### config.mk
export PLATFORM = ihp-sg13g2
export DESIGN_NAME = pmod_joystick_spi_responder
export DESIGN_NICKNAME = d
export VERILOG_FILES = /design/src/rtl/pmod_joystick_spi_responder.sv
export SDC_FILE = /design/constraint.sdc
export NUM_CORES = 1
export LEC_CHECK = 0
export BUFFER_PORTS_ARGS = -buffer_cell sg13g2_buf_2
export CAP_MARGIN = 20
export CORE_ASPECT_RATIO = 2
export CORE_MARGIN = 20
export CORE_UTILIZATION = 55
export DETAILED_ROUTE_END_ITERATION = 7
export MAX_ROUTING_LAYER = Metal4
export PLACE_DENSITY = 0.78
export SLEW_MARGIN = 10
export SYNTH_ARGS = -nofsm -noshare
export SYNTH_HDL_FRONTEND = slang
export SYNTH_SLANG_ARGS = --single-unit
### constraint.sdc
create_clock -name clk -period 2 [get_ports clk]
set_input_delay 0.3 -clock clk [delete_from_list [all_inputs] [get_ports clk]]
set_output_delay 0.3 -clock clk [all_outputs]
set_load 0.03 [all_outputs]
### src/rtl/pmod_joystick_spi_responder.sv
// pmod_joystick_spi_responder
//   Device-side emulation of the PmodJSTK SPI joystick for the loopback harness.
//   A joystick master reads a 5-byte frame of X, Y and button data from this block
//   and writes an LED command byte to it. The frame is built from x_in/y_in/btn_in
//   at the moment chip select goes low. All SPI pins are oversampled in the clk
//   domain, and nothing in the block is clocked by sclk.
//
// Ports
//   clk, reset        system clock (>= 8x sclk); asynchronous active-high reset
//   cs_n, sclk, mosi  SPI from the master (mode 0, sclk idles low)
//   miso, miso_oe     SPI data to the master, and the pad tri-state enable
//   x_in, y_in        10-bit joystick position reported in the frame
//   btn_in            {btn2, btn1, joystick_btn}
//   led               last valid LED command {led2, led1}
//   frame_done        1-clk pulse when a complete 40-bit frame is closed by cs_n
//   frame_err         1-clk pulse when cs_n closes a frame after 1..39 bits
module pmod_joystick_spi_responder #(
   parameter int SYNC_STAGES = 2,
   parameter int FRAME_BYTES = 5
) (
   input  logic       clk,
   input  logic       reset,
   input  logic       cs_n,
   input  logic       sclk,
   input  logic       mosi,
   output logic       miso,
   output logic       miso_oe,
   input  logic [9:0] x_in,
   input  logic [9:0] y_in,
   input  logic [2:0] btn_in,
   output logic [1:0] led,
   output logic       frame_done,
   output logic       frame_err
);

   localparam int FRAME_BITS = FRAME_BYTES * 8;

   typedef enum logic [1:0] {IDLE, SHIFT, DRAIN} state_t;

   state_t                  state;
   logic [SYNC_STAGES-1:0]  cs_sync;
   logic [SYNC_STAGES-1:0]  sclk_sync;
   logic [SYNC_STAGES-1:0]  mosi_sync;
   logic                    cs_prev;
   logic                    sclk_prev;
   logic [5:0]              bit_cnt;
   logic [FRAME_BITS-1:0]   tx_sr;
   logic [7:0]              rx_sr;

   logic                    cs_s;
   logic                    sclk_s;
   logic                    mosi_s;
   logic                    cs_fall;
   logic                    cs_rise;
   logic                    sclk_rise;
   logic                    sclk_fall;
   logic [7:0]              rx_next;
   logic [FRAME_BITS-1:0]   tx_image;

   assign cs_s      = cs_sync[SYNC_STAGES-1];
   assign sclk_s    = sclk_sync[SYNC_STAGES-1];
   assign mosi_s    = mosi_sync[SYNC_STAGES-1];
   assign cs_fall   = cs_prev & ~cs_s;
   assign cs_rise   = ~cs_prev & cs_s;
   assign sclk_rise = ~sclk_prev & sclk_s;
   assign sclk_fall = sclk_prev & ~sclk_s;
   assign rx_next   = {rx_sr[6:0], mosi_s};

   // Frame layout, first byte in the MSBs so the image simply shifts left.
   assign tx_image = {x_in[7:0], 6'b0, x_in[9:8],
                      y_in[7:0], 6'b0, y_in[9:8],
                      5'b0, btn_in};

   // Input synchronizers plus one history flop each for edge detection.
   // cs_n resets to its deselected level so reset release never fakes a falling edge.
   always_ff @(posedge clk or posedge reset) begin
      if (reset) begin
         cs_sync   <= '1;
         sclk_sync <= '0;
         mosi_sync <= '0;
         cs_prev   <= 1'b1;
         sclk_prev <= 1'b0;
      end else begin
         cs_sync   <= {cs_sync[SYNC_STAGES-2:0], cs_n};
         sclk_sync <= {sclk_sync[SYNC_STAGES-2:0], sclk};
         mosi_sync <= {mosi_sync[SYNC_STAGES-2:0], mosi};
         cs_prev   <= cs_s;
         sclk_prev <= sclk_s;
      end
   end

   // Frame FSM; all outputs are registered here.
   always_ff @(posedge clk or posedge reset) begin
      if (reset) begin
         state      <= IDLE;
         miso       <= 1'b0;
         miso_oe    <= 1'b0;
         led        <= 2'b00;
         frame_done <= 1'b0;
         frame_err  <= 1'b0;
         bit_cnt    <= '0;
         tx_sr      <= '0;
         rx_sr      <= '0;
      end else begin
         frame_done <= 1'b0;
         frame_err  <= 1'b0;
         case (state)
            IDLE: begin
               miso    <= 1'b0;
               miso_oe <= 1'b0;
               if (cs_fall) begin
                  tx_sr   <= tx_image;
                  miso    <= tx_image[FRAME_BITS-1];
                  miso_oe <= 1'b1;
                  bit_cnt <= '0;
                  rx_sr   <= '0;
                  state   <= SHIFT;
               end
            end

            SHIFT: begin
               // Deselect wins over any sclk edge seen on the same sample.
               if (cs_rise) begin
                  miso    <= 1'b0;
                  miso_oe <= 1'b0;
                  state   <= IDLE;
                  if (bit_cnt == 6'(FRAME_BITS))
                     frame_done <= 1'b1;
                  else if (bit_cnt != '0)
                     frame_err <= 1'b1;
               end else if (sclk_rise) begin
                  rx_sr   <= rx_next;
                  bit_cnt <= bit_cnt + 6'd1;
                  // The command byte is complete on the 8th rising edge.
                  if (bit_cnt == 6'd7 && rx_next[7:2] == 6'b100000)
                     led <= rx_next[1:0];
               end else if (sclk_fall && bit_cnt != '0) begin
                  if (bit_cnt == 6'(FRAME_BITS)) begin
                     miso  <= 1'b0;
                     state <= DRAIN;
                  end else begin
                     miso  <= tx_sr[FRAME_BITS-2];
                     tx_sr <= {tx_sr[FRAME_BITS-2:0], 1'b0};
                  end
               end
            end

            DRAIN: begin
               miso <= 1'b0;
               if (cs_rise) begin
                  miso_oe    <= 1'b0;
                  frame_done <= 1'b1;
                  state      <= IDLE;
               end
            end

            default: begin
               miso    <= 1'b0;
               miso_oe <= 1'b0;
               state   <= IDLE;
            end
         endcase
      end
   end

endmodule

# ---- After elaboration in Yosys (flattened, before gate mapping)
# Index checks and enable logic that the tools add are counted.
dict set report classes {
  n_reduce_logical 11
  muxes 38
  n_eq_ne 16
  n_addsub 1
  bitwise_logic 9
}
# op count
set op_table {}
lappend op_table {{39-bit two-way mux} 5}
lappend op_table {{39-bit case mux with 2 select lines} 1}
lappend op_table {{7-bit two-way mux} 3}
lappend op_table {{6-bit two-way mux} 3}
lappend op_table {{1-bit two-way mux} 14}
lappend op_table {{2-bit != test (second input constant)} 7}
lappend op_table {{7-bit case mux with 2 select lines} 1}
lappend op_table {{6-bit equality test (second input constant)} 2}
lappend op_table {{2-bit two-way mux} 6}
lappend op_table {{6-bit case mux with 2 select lines} 1}
lappend op_table {{3-bit != test (second input constant)} 3}
lappend op_table {{4-bit AND reduction} 2}
lappend op_table {{6-bit by 1-bit adder with 6-bit output (second input constant)} 1}
lappend op_table {{6-bit by 3-bit equality test with 1-bit output (second input constant)} 1}
lappend op_table {{1-bit case mux with 2 select lines} 3}
lappend op_table {{2-bit case mux with 3 select lines} 1}
lappend op_table {{6-bit AND reduction} 1}
lappend op_table {{6-bit nonzero test} 1}
lappend op_table {{1-bit NOT} 5}
lappend op_table {{5-bit AND reduction} 1}
lappend op_table {{1-bit AND} 4}
lappend op_table {{2-bit by 1-bit equality test with 1-bit output (second input constant)} 1}
lappend op_table {{2-bit equality test (second input constant)} 1}
lappend op_table {{1-bit logical AND} 2}
lappend op_table {{other kinds (5)} 5}
dict set report totals {
  register_bits 68
  input_bits 28
  out_inout_bits 6
  wordCells 89
}

# ---- Longest topological paths before layout
# Gate-level depths: netlist of run 1.
dict set report logic_depth {
  ltp_word 7
  depth_mapped 8
  depth_no_buf 5
}

# ---- Worst setup path before layout of run 1
# OpenSTA, ideal clock, no wires.
dict set report synth_timing {
  path_kind {reg-to-reg}
  start {register bit_cnt[0]}
  end {register tx_sr[0]}
  stages_incl_launch_ff 8
  setup_slack_ns 0.856
  n_path_buf 2
  t_arrival_ns 1.026
  setup_ns 0.118
  required_time_ns 1.882
  path_cell_list {dfrbpq_1 nor4_2 and2_1 nand2_1 and4_1 buf_2 buf_4 mux2_1}
}
dict set report synth_via {
  elab_chain_len 4
}
# item line_no
set synth_rtl {}
lappend synth_rtl {{from (decl)} 46} ;# logic [5:0] bit_cnt;
lappend synth_rtl {{from (signal assigned)} 133} ;# bit_cnt <= bit_cnt + 6'd1;
lappend synth_rtl {{6-bit nonzero test} 137} ;# end else if (sclk_fall && bit_cnt != '0) begin
lappend synth_rtl {{1-bit logical AND} 137}
lappend synth_rtl {{2-bit != test (no source line)} n/a}
lappend synth_rtl {{6-bit AND reduction (no source line) (*)} n/a}
lappend synth_rtl {{to (signal assigned)} 112} ;# tx_sr <= tx_image;
lappend synth_rtl {{to (signal assigned)} 143} ;# tx_sr <= {tx_sr[FRAME_BITS-2:0], 1'b0};
lappend synth_rtl {{to (decl)} 47} ;# logic [FRAME_BITS-1:0] tx_sr;
# Every way passes the cells marked *; elsewhere a longest branch is shown, timed or not.
# A chain may end at the register's enable or synchronous reset.

# ---- Worst setup path in the final report of run 1
dict set report layout_timing {
  start {register state[0]}
  end {register tx_sr[7]}
}
dict set report layout_via {
  elab_chain_len 3
}
# item line_no
set layout_rtl {}
lappend layout_rtl {{from (decl)} 40} ;# state_t state;
lappend layout_rtl {{from (signal assigned)} 95} ;# state <= IDLE;
lappend layout_rtl {{from (signal assigned)} 117} ;# state <= SHIFT;
lappend layout_rtl {{from (signal assigned)} 126} ;# state <= IDLE;
lappend layout_rtl {{2-bit by 1-bit equality test with 1-bit output or 2-bit zero test (tied branches)} 107} ;# case (state)
lappend layout_rtl {{2-bit != test (no source line) or 2-bit nonzero test (tied branches)} n/a}
lappend layout_rtl {{6-bit AND reduction (no source line)} n/a}
# Several ways; a longest one is shown, not always the timed one.

==> flow_metrics.py, run 1 <==
metrics = {
    "place": {
        "placed_area_um2": 6075,
        "hpwl_um": 6729,
        "portBuffers": 33,
        "place.gp.congestion": 0.6103,
        "pre_cts_slack_ps": 505.4,
    },
    "layout": {
        "layout_commonest_cell": "dfrbpq_1",
        "drive_gt1_share_pct": 15.47,
        "diodes": 0,
        "finalNetCount": 380,
        "final_util_pct": 68.87,
        "areaGrowthSynthToFinish_pct": 20.92,
        "final_cell_mix": "dfrbpq_1 (68), mux2_1 (46), buf_2 (36)",
        "fin_area_um2": 6889,
        "fillers": 459,
    },
    "worst_setup_path": {
        "reg2regPathDepth": 8,
        "crit_type": "reg -> reg",
        "path_max_fanout": 8,
        "arrival_ps": 1780,
        "slowest_stage": "nor4_2",
        "critPathCaptureType": "register",
        "ff2ff_setup_slack_ps": 370,
        "cp-start-kind": "register",
        "timing.critical_path.mode_cell": "buf_1",
        "worst_ep_required_time_ps": 2150,
        "crit_end": "tx_sr[7]$_DFFE_PP0P_",
        "cp-startpoint": "state[0]$_DFFE_PP0P_",
        "timing.rr.end": "tx_sr[7]$_DFFE_PP0P_",
        "r2r_start": "state[0]$_DFFE_PP0P_",
        "crit_chain": "buf_1, nor2b_1, a21oi_1, nor4_2, buf_1, buf_1, nand3_1, o21ai_1",
        "slowest_delay_ps": 290,
    },
    "cts": {
        "cts_inserted_buffers": 17,
        "cts_resized": 0,
        "cts_tree": "built",
        "cts_buffer_depth": 2,
        "clock-sinks": 68,
        "clock_latency_ps": 290,
        "path_clk_slew_ps": 30,
        "cts_setup_buffers": 0,
        "root_buffer": "buf_8",
        "cts_hold_buf": 0,
        "cts_max_level": 4,
    },
    "sta": {
        "hold_viol": 0,
        "skew_ps": 4.068,
        "fmax_ghz": 0.6150,
        "setup_viol": 0,
        "setup_ws_ps": 373.9,
        "drv_fanout": 1,
        "period_minus_slack_ps": 1626,
        "slew_headroom_pct": 81.34,
        "slew_violations": 0,
        "tightestPinTransition_ps": 467.9,
        "fin_crit_sh_pct": 81.30,
        "rsz0062_at_grt": "no",
        "tns_ps": 0,
        "fin_worst_hold_slack_ps": 97.58,
    },
    "die": {
        "tapCellCount": 0,
        "pin_count": 34,
        "die_height_um": 183.9,
        "core-area_um2": 10000,
        "die_w_um": 112.0,
        "die_area_um2": 20590,
        "start_util_pct": 56.96,
        "rows": 37,
    },
    "outcome": {
        "violations": "max-fanout violations",
        "status": "complete, but fails checks",
    },
    "route": {
        "drc": 0,
        "vias": 2237,
        "totalWireLength_um": 8927,
        "vias_per_cell": 6.180,
        "initialDrtViolationCount": 82,
        "dr.pass1.iters": 5,
        "ant_nets": 0,
        "wl_per_cell_um": 24.66,
    },
    "synth": {
        "synth_cell_types": 28,
        "yosysSeqAreaShare_pct": 58.47,
        "synthCells": 282,
        "syn_nets": 310,
        "netlist_area_um2": 5697,
        "synth-seq-cells": 68,
        "syn_avg_cell_area_um2": 20.20,
        "yosys_warnings": 1,
        "synth_ff_type": "dfrbpq_1",
    },
    "pwr": {
        "power_density_nw_per_um2": 675.2,
        "peakVddDrop_mv": 5.457,
        "p_leak_nw": 245.3,
    },
    "grt": {
        "antenna_found_initial": 0,
        "grt_util_metal2_pct": 18.98,
        "grt_overflow": 0,
        "grt.total_usage_pct": 9.286,
        "metal3_usage_pct": 8.522,
        "metal4_usage_pct": 0.6106,
        "grt_pass1_vias": 2288,
        "grt_max_degree": 17,
        "grt_pass1_wl_um": 14560,
        "busiest_layer": "Metal2",
    },
    "min_path": {
        "hold_path.class": "in -> reg",
    },
    "job": {
        "drv_cap": 0,
    },
}
synth_stat cells, types with 3 or more instances:
cell type	count	area, um2
o21ai_1	29	263.1
buf_1	9	65.32
xnor2_1	3	43.55
nand2b_1	4	36.29
nor2_1	6	43.55
mux2_1	46	834.6
nor2b_1	5	45.36
a21oi_1	12	108.9
nand3_1	27	244.9
a21o_1	3	38.10
inv_1	14	76.20
buf_4	3	43.55
nand2_1	28	203.2
nor3_1	4	36.29
dfrbpq_1	68	3331
power breakdown:
part / internal [W] / switching, W
clock: 0.00121 / 0.000471
combinational: 0.000341 / 0.000260
sequential: 0.00225 / 0.000120
area by class of cell:
class | instances | area (um2) | area share [%]
timing repair buffer | 67 | 551.6 | 8.006
multi-input combinational | 184 | 2116 | 30.71
sequential | 68 | 3331 | 48.35
clock buffer | 17 | 749.3 | 10.88
inverter | 14 | 76.20 | 1.106
clock inverter | 12 | 65.32 | 0.9481
how the worst min path moves through the flow:
stage | startpoint | to | slack (ps) | depth (start not counted)
after floorplan | cs_sync[0]$_DFF_PP1_ | cs_sync[1]$_DFF_PP1_ | 180 | 0
after global placement | cs_sync[0]$_DFF_PP1_ | cs_sync[1]$_DFF_PP1_ | 180 | 0
after detailed placement | mosi_sync[0]$_DFF_PP0_ | mosi_sync[1]$_DFF_PP0_ | 180 | 0
after CTS | mosi | mosi_sync[0]$_DFF_PP0_ | 80 | 1
after global routing | mosi | mosi_sync[0]$_DFF_PP0_ | 70 | 1
final | mosi | mosi_sync[0]$_DFF_PP0_ | 100 | 1
registers in the layout, indices dropped and copies added (netlist names):
register    flops
miso            1
bit_cnt         6
miso_oe         1
tx_sr          39
cs_sync         2
cs_prev         1
state           2
frame_done      1
sclk_sync       2
sclk_prev       1
led             2
frame_err       1
rx_sr           7
mosi_sync       2
cells by family after synthesis:
kind of cell,share of synthesized area [%]
AOI/OAI and AO/OA,8.088
and+or+nand+nor,13.63
muxes,14.65
xor gates and xnor gates,0.7643
buffers and inverters,4.395
DFF,58.47
metal layers:
| metal | vias up | wire length, um |
|---|---|---|
| Metal5 | - | 0 |
| Metal4 | 0 | 443 |
| Metal3 | 76 | 3112 |
| Metal2 | 964 | 5371 |
| Metal1 | 1197 | - |
metrics by stage:
step / instances / total power (W)
after floorplan: 282 / 0.002850
after global placement: 333 / 0.002960
after detailed placement: 333 / 0.002984
after CTS: 362 / 0.004680
after global routing: 362 / 0.004822
final: 362 / 0.004652
worst max-delay path, delay by kind of cell (launching register included):
kind,cells,cell delay (ps)
simple gates,3,600
buf+inv,3,570
flops,1,180
compound gates,2,140
(Power assumes the default switching activity.)
==> run 2, diff against run 1 <==
--- a/config.mk
+++ b/config.mk
@@ -5,6 +5,7 @@
 export SDC_FILE = /design/constraint.sdc
 export NUM_CORES = 1
 export LEC_CHECK = 0
+export ABC_AREA = 1
 export BUFFER_PORTS_ARGS = -buffer_cell sg13g2_buf_2
 export CAP_MARGIN = 20
 export CORE_ASPECT_RATIO = 2
==> constraint.sdc (replaced) <==
create_clock -name clk -period 1.5 [get_ports clk]
set_input_delay 0.225 -clock clk [delete_from_list [all_inputs] [get_ports clk]]
set_output_delay 0.225 -clock clk [all_outputs]
set_load 0.03 [all_outputs]
==> flow_metrics.py, run 2 <==
metrics = {
    "route": {
        "vias_per_cell": 5.959,
        "dr.pass1.iters": 4,
        "initialDrtViolationCount": 147,
        "vias": 2604,
        "totalWireLength_um": 10000,
        "drt-metal2-wl_um": 5962,
        "drc": 0,
        "wl_per_cell_um": 22.88,
        "ant_nets": 0,
        "wl_metal3_um": 3504,
        "metal4_length_um": 532,
    },
    "die": {
        "die_height_um": 185.6,
        "die_area_um2": 20940,
        "core-area_um2": 10140,
        "pin_count": 34,
        "die_w_um": 112.8,
        "start_util_pct": 57.51,
        "tapCellCount": 0,
        "rows": 37,
    },
    "cts": {
        "cts_inserted_buffers": 17,
        "clock-sinks": 68,
        "cts_max_level": 4,
        "root_buffer": "buf_8",
        "clock_latency_ps": 290,
        "cts_tree": "built",
        "cts_setup_buffers": 0,
        "path_clk_slew_ps": 30,
        "cts_buffer_depth": 2,
    },
    "grt": {
        "grt_overflow": 0,
        "grt.total_usage_pct": 10.20,
        "grt_max_degree": 17,
        "grt_pass1_wl_um": 16460,
        "antenna_found_initial": 0,
        "grt_pass1_vias": 2603,
    },
    "worst_setup_path": {
        "slowest_delay_ps": 260,
        "crit_type": "reg -> reg",
        "cp-start-kind": "register",
        "timing.critical_path.mode_cell": "buf_1",
        "path_max_fanout": 8,
        "slowest_stage": "buf_1",
        "worst_ep_required_time_ps": 1660,
        "crit_chain": "inv_1, nor2_1, buf_1, buf_1, mux2_1, nand3_1, nand2_1",
        "arrival_ps": 1470,
        "critPathBufInv": 3,
        "cp_top_family": "buffers and inverters",
        "critPathCaptureType": "register",
    },
    "sta": {
        "fmax_ghz": 0.7636,
        "setup_viol": 0,
        "rsz0062_at_grt": "no",
        "slew_headroom_pct": 90.42,
        "setup_ws_ps": 190.5,
        "hold_viol": 0,
        "skew_ps": 9.725,
        "drv_fanout": 1,
        "slew_violations": 0,
        "tns_ps": 0,
        "period_minus_slack_ps": 1310,
        "tightestPinTransition_ps": 240.3,
        "fin_crit_sh_pct": 87.30,
    },
    "pwr": {
        "p_int_w": 0.005313,
        "p_switching_w": 0.001661,
        "p_clk_share_pct": 32.2,
        "peakVddDrop_mv": 10.52,
        "p_leak_nw": 241.8,
        "power_frac_comb_pct": 21.1,
        "power_density_nw_per_um2": 981.3,
        "swShare_pct": 23.82,
        "power_frac_seq_pct": 46.7,
    },
    "synth": {
        "ys_top_cells_by_count": "nand2_1 (105), dfrbpq_1 (68), nand3_1 (46), inv_1 (22), nor2b_1 (22)",
        "synthCells": 351,
        "synth_cell_types": 21,
        "synth_most_common_cell": "nand2_1",
        "netlist_area_um2": 5830,
        "synth-seq-cells": 68,
        "yosys_warnings": 1,
        "yosysSeqAreaShare_pct": 57.14,
        "yosysTopAreaCell": "dfrbpq_1",
        "syn_nets": 379,
        "yosysTopAreaCellShare_pct": 57.14,
        "synth_ff_type": "dfrbpq_1",
        "synth_area_leaders": "dfrbpq_1 (57%), nand2_1 (13%), nand3_1 (7.2%), mux2_1 (6.5%), nor2b_1 (3.4%)",
        "syn_avg_cell_area_um2": 16.61,
    },
    "min_path": {
        "hold_path.class": "in -> reg",
    },
    "layout": {
        "top_register": "tx_sr",
        "finalNetCount": 455,
        "layout_commonest_cell": "nand2_1",
        "final_util_pct": 70.11,
        "diodes": 0,
        "stdcell_count": 437,
        "drive_gt1_share_pct": 14.65,
        "fillers": 460,
        "final_cell_mix": "nand2_1 (105), dfrbpq_1 (68), nand3_1 (46)",
        "areaGrowthSynthToFinish_pct": 21.91,
        "largest_register_ffs": 39,
        "reg_top3": "tx_sr: 39 flops, rx_sr: 7 flops, bit_cnt: 6 flops",
    },
    "outcome": {
        "status": "complete, but fails checks",
        "violations": "max-fanout violations",
    },
    "place": {
        "pre_cts_slack_ps": 125.1,
        "hpwl_um": 7407,
        "place.gp.congestion": 0.5868,
        "dp_cells": 407,
        "portBuffers": 33,
    },
    "job": {
        "drv_cap": 0,
    },
}
## run 2: cell count changes after synthesis, moves of 4 or more
cell	previous run	this run
o21ai_1	29	11
nor2b_1	5	22
mux2_1	46	21
nand3_1	27	46
nand2_1	28	105
a21oi_1	12	7
nand2_2	0	4
inv_1	14	22
buf_2	2	6
nor2_1	6	17
## run 2: final cells by class
class / count / area (um2) / area share, %
Sequential cell: 68 / 3331 / 46.87
Multi-Input combinational cell: 243 / 2201 / 30.97
Timing Repair Buffer: 74 / 631.4 / 8.884
Clock buffer: 17 / 749.3 / 10.54
Inverter: 23 / 128.8 / 1.813
Clock inverter: 12 / 65.32 / 0.9191
## run 2: power groups by stage
stage	logic (W)	registers, W	clock network [W]
floorplan	0.00109	0.00324	0
finish	0.00147	0.00325	0.00225
detailed placement	0.00144	0.00328	0
global route	0.00164	0.00329	0.00236
global placement	0.00141	0.00326	0
CTS	0.00147	0.00326	0.00228
## run 2: stage by stage
| step | area (um2) | total power (W) | hold WS (ps) |
|---|---|---|---|
| 3_5_place_dp | 6274 | 0.004718 | 184.2 |
| 2_1_floorplan | 5831 | 0.004324 | 183.6 |
| 5_1_grt | 7107 | 0.007298 | 7.316 |
| 3_3_place_gp | 6274 | 0.004668 | 184.4 |
| 4_1_cts | 7089 | 0.007006 | 4.295 |
| 6_report | 7107 | 0.006974 | 26.89 |
## run 2: per-layer routing
metal,share of wire [%],vias up,track usage (%)
Metal1,-,1349,-
Metal4,5.3,0,0.3935
Metal3,35,70,8.929
Metal5,0,-,-
Metal2,60,1185,21.69
## run 2: worst register-to-register path, stage by stage, from the launching register on
cell,delay [ps]
dfrbpq_1,220
inv_1,60
nor2_1,80
buf_1,200
buf_1,270
mux2_1,230
nand3_1,70
nand2_1,60
## run 2: logic make-up after synthesis
logic type | count (synthesis) | synth area share [%]
XOR/XNOR | 1 | 0.2490
multiplexers | 21 | 6.536
AND/OR/NAND/NOR | 202 | 27.98
AO/OA/AOI/OAI | 19 | 2.987
buffers and inverters | 40 | 5.104
flip-flops | 68 | 57.14
## run 2: final timing paths
check	endpoint	slack [ps]	from	cells after the start
worst min-delay path	mosi_sync[0]$_DFF_PP0_	30	mosi	1
max in group asynchronous	mosi_sync[1]$_DFF_PP0_	840	reset	4
worst min register to register	sclk_sync[1]$_DFF_PP0_	190	sclk_sync[0]$_DFF_PP0_	0
worst max-delay path	tx_sr[33]$_DFFE_PP0P_	190	state[0]$_DFFE_PP0P_	7
min in group asynchronous	tx_sr[9]$_DFFE_PP0P_	160	reset	2
worst max register to register	tx_sr[33]$_DFFE_PP0P_	190	state[0]$_DFFE_PP0P_	7
## run 2: what timing repair did
action,in CTS,in global routing
endpoints found under the setup margin,0,7
hold buffers,0,1
gates resized for setup,0,1
endpoints found under the hold margin,0,1
==> run 3, diff against run 2 <==
--- a/config.mk
+++ b/config.mk
@@ -10,10 +10,10 @@
 export CAP_MARGIN = 20
 export CORE_ASPECT_RATIO = 2
 export CORE_MARGIN = 20
-export CORE_UTILIZATION = 55
+export CORE_UTILIZATION = 52
 export DETAILED_ROUTE_END_ITERATION = 7
 export MAX_ROUTING_LAYER = Metal4
-export PLACE_DENSITY = 0.78
+export PLACE_DENSITY = 0.77
 export SLEW_MARGIN = 10
 export SYNTH_ARGS = -nofsm -noshare
 export SYNTH_HDL_FRONTEND = slang
==> constraint.sdc (replaced) <==
create_clock -name clk -period 1.2 [get_ports clk]
set_input_delay 0.18 -clock clk [delete_from_list [all_inputs] [get_ports clk]]
set_output_delay 0.18 -clock clk [all_outputs]
set_load 0.03 [all_outputs]
==> flow_metrics.py, run 3 (same netlist as run 2, synthesis figures left out) <==
metrics = {
    "die": {
        "core-area_um2": 10690,
        "die_area_um2": 21800,
        "die_w_um": 114.9,
        "rows": 38,
        "die_height_um": 189.7,
        "start_util_pct": 54.55,
        "tapCellCount": 0,
        "pin_count": 34,
    },
    "route": {
        "dr.pass1.iters": 4,
        "route.top_layer_used": "Metal4",
        "totalWireLength_um": 10760,
        "drc": 0,
        "initialDrtViolationCount": 164,
        "vias_per_cell": 5.841,
        "wl_per_cell_um": 23.75,
        "wl_metal3_um": 3402,
        "metal4_length_um": 758,
        "vias": 2646,
        "drt-metal2-wl_um": 6598,
        "ant_nets": 0,
    },
    "cts": {
        "path_clk_slew_ps": 30,
        "cts_inserted_buffers": 17,
        "cts_tree": "built",
        "clock-sinks": 68,
        "root_buffer": "buf_8",
        "clock_latency_ps": 290,
        "cts_buffer_depth": 2,
        "cts_max_level": 4,
    },
    "layout": {
        "diodes": 0,
        "largest_register_ffs": 39,
        "reg_top3": "tx_sr: 39 flops, rx_sr: 7 flops, bit_cnt: 6 flops",
        "layout_commonest_cell": "nand2_1",
        "top_register": "tx_sr",
        "final_cell_mix": "nand2_1 (102), dfrbpq_1 (66), nand3_1 (46)",
        "fillers": 492,
        "finalNetCount": 471,
        "drive_gt1_share_pct": 20.53,
        "stdcell_count": 453,
        "areaGrowthSynthToFinish_pct": 27.51,
    },
    "pwr": {
        "p_leak_nw": 260.4,
        "power.total_w": 0.009052,
        "peakVddDrop_mv": 10.84,
        "power_density_nw_per_um2": 1218,
    },
    "sta": {
        "hold_viol": 0,
        "skew_ps": 8.278,
        "drv_fanout": 1,
        "tightestPinTransition_ps": 238.0,
        "slew_headroom_pct": 90.51,
        "fmax_ghz": 0.8720,
        "fin_worst_hold_slack_ps": 119.0,
        "setup_viol": 0,
        "slew_violations": 0,
        "period_minus_slack_ps": 1147,
        "fin_crit_sh_pct": 95.57,
    },
    "grt": {
        "grt_pass1_wl_um": 16700,
        "grt.total_usage_pct": 9.902,
        "grt_pass1_vias": 2510,
        "grt_overflow": 0,
        "antenna_found_initial": 0,
        "grt_max_degree": 17,
    },
    "worst_setup_path": {
        "cp-start-kind": "register",
        "crit_type": "reg -> reg",
        "arrival_ps": 1270,
        "critPathCaptureType": "register",
        "worst_ep_required_time_ps": 1320,
        "path_max_fanout": 4,
    },
    "place": {
        "portBuffers": 33,
        "dp_cells": 414,
        "place.gp.congestion": 0.5880,
        "hpwl_um": 7852,
    },
    "min_path": {
        "hold_path.class": "in -> reg",
    },
    "outcome": {
        "status": "complete, but fails checks",
        "violations": "max-fanout violations",
    },
    "job": {
        "drv_cap": 0,
    },
}
run 3: stage by stage:
step / setup TNS (ps) / utilization, % / setup WS [ps] / cell area (um2)
6_report: 0 / 69.56 / 53.15 / 7434
5_1_grt: -754.6 / 69.56 / -53.34 / 7434
4_1_cts: 0 / 68.35 / 13.10 / 7305
3_5_place_dp: 0 / 60.25 / 35.46 / 6439
3_3_place_gp: 0 / 60.25 / 78.29 / 6439
2_1_floorplan: 0 / - / 179.5 / 5831
run 3: power by group:
| group | total, W | internal, W | switching [W] |
|---|---|---|---|
| clock network | 0.00282 | 0.00202 | 0.000797 |
| logic | 0.00217 | 0.00102 | 0.00115 |
| registers | 0.00406 | 0.00386 | 0.000198 |
run 3: final timing paths:
kind,start,endpoint,slack [ps],depth (start not counted)
max,bit_cnt[2]$_DFFE_PP0P_,frame_err$_DFF_PP0_,50,10
min,x_in[7],miso$_DFFE_PP0P_,120,3
max reg2reg,bit_cnt[2]$_DFFE_PP0P_,frame_err$_DFF_PP0_,50,10
min reg2reg,cs_sync[0]$_DFF_PP1_,cs_sync[1]$_DFF_PP1_,190,0
max in group asynchronous,reset,bit_cnt[1]$_DFFE_PP0P_,640,4
min in group asynchronous,reset,tx_sr[33]$_DFFE_PP0P_,160,2
run 3: final cells by class:
cell class                 instances  area, um2  area share [%]
clock buffer                      17      749.3           10.08
clock inverter                    12      65.32          0.8787
inverter                          23      130.6           1.757
multi-input combinational        243       2219           29.85
sequential                        68       3335           44.86
timing repair buffer              90      934.4           12.57
run 3: timing repair:
item,4_1_cts,5_1_grt
pin swaps,0,3
setup endpoints to repair,2,47
setup buffers,0,7
gates resized for setup,1,26
hold buffers,3,0
endpoints found under the hold margin,3,0
cloned,0,0
run 3: critical path: stages, from the launching register on:
cell and delay (ps):
dfrbpq_1 200, inv_1 80, nand2_2 60, nor2_2 50, buf_1 70, buf_1 70
buf_1 70, buf_1 60, buf_1 60, buf_1 60, nor4_1 190
run 3: per-layer routing:
layer   global-route usage (%)  vias to the layer above
Metal1                       -                     1379
Metal4                  0.3820                        0
Metal2                   21.10                     1165
Metal5                       -                        -
Metal3                   8.552                      102
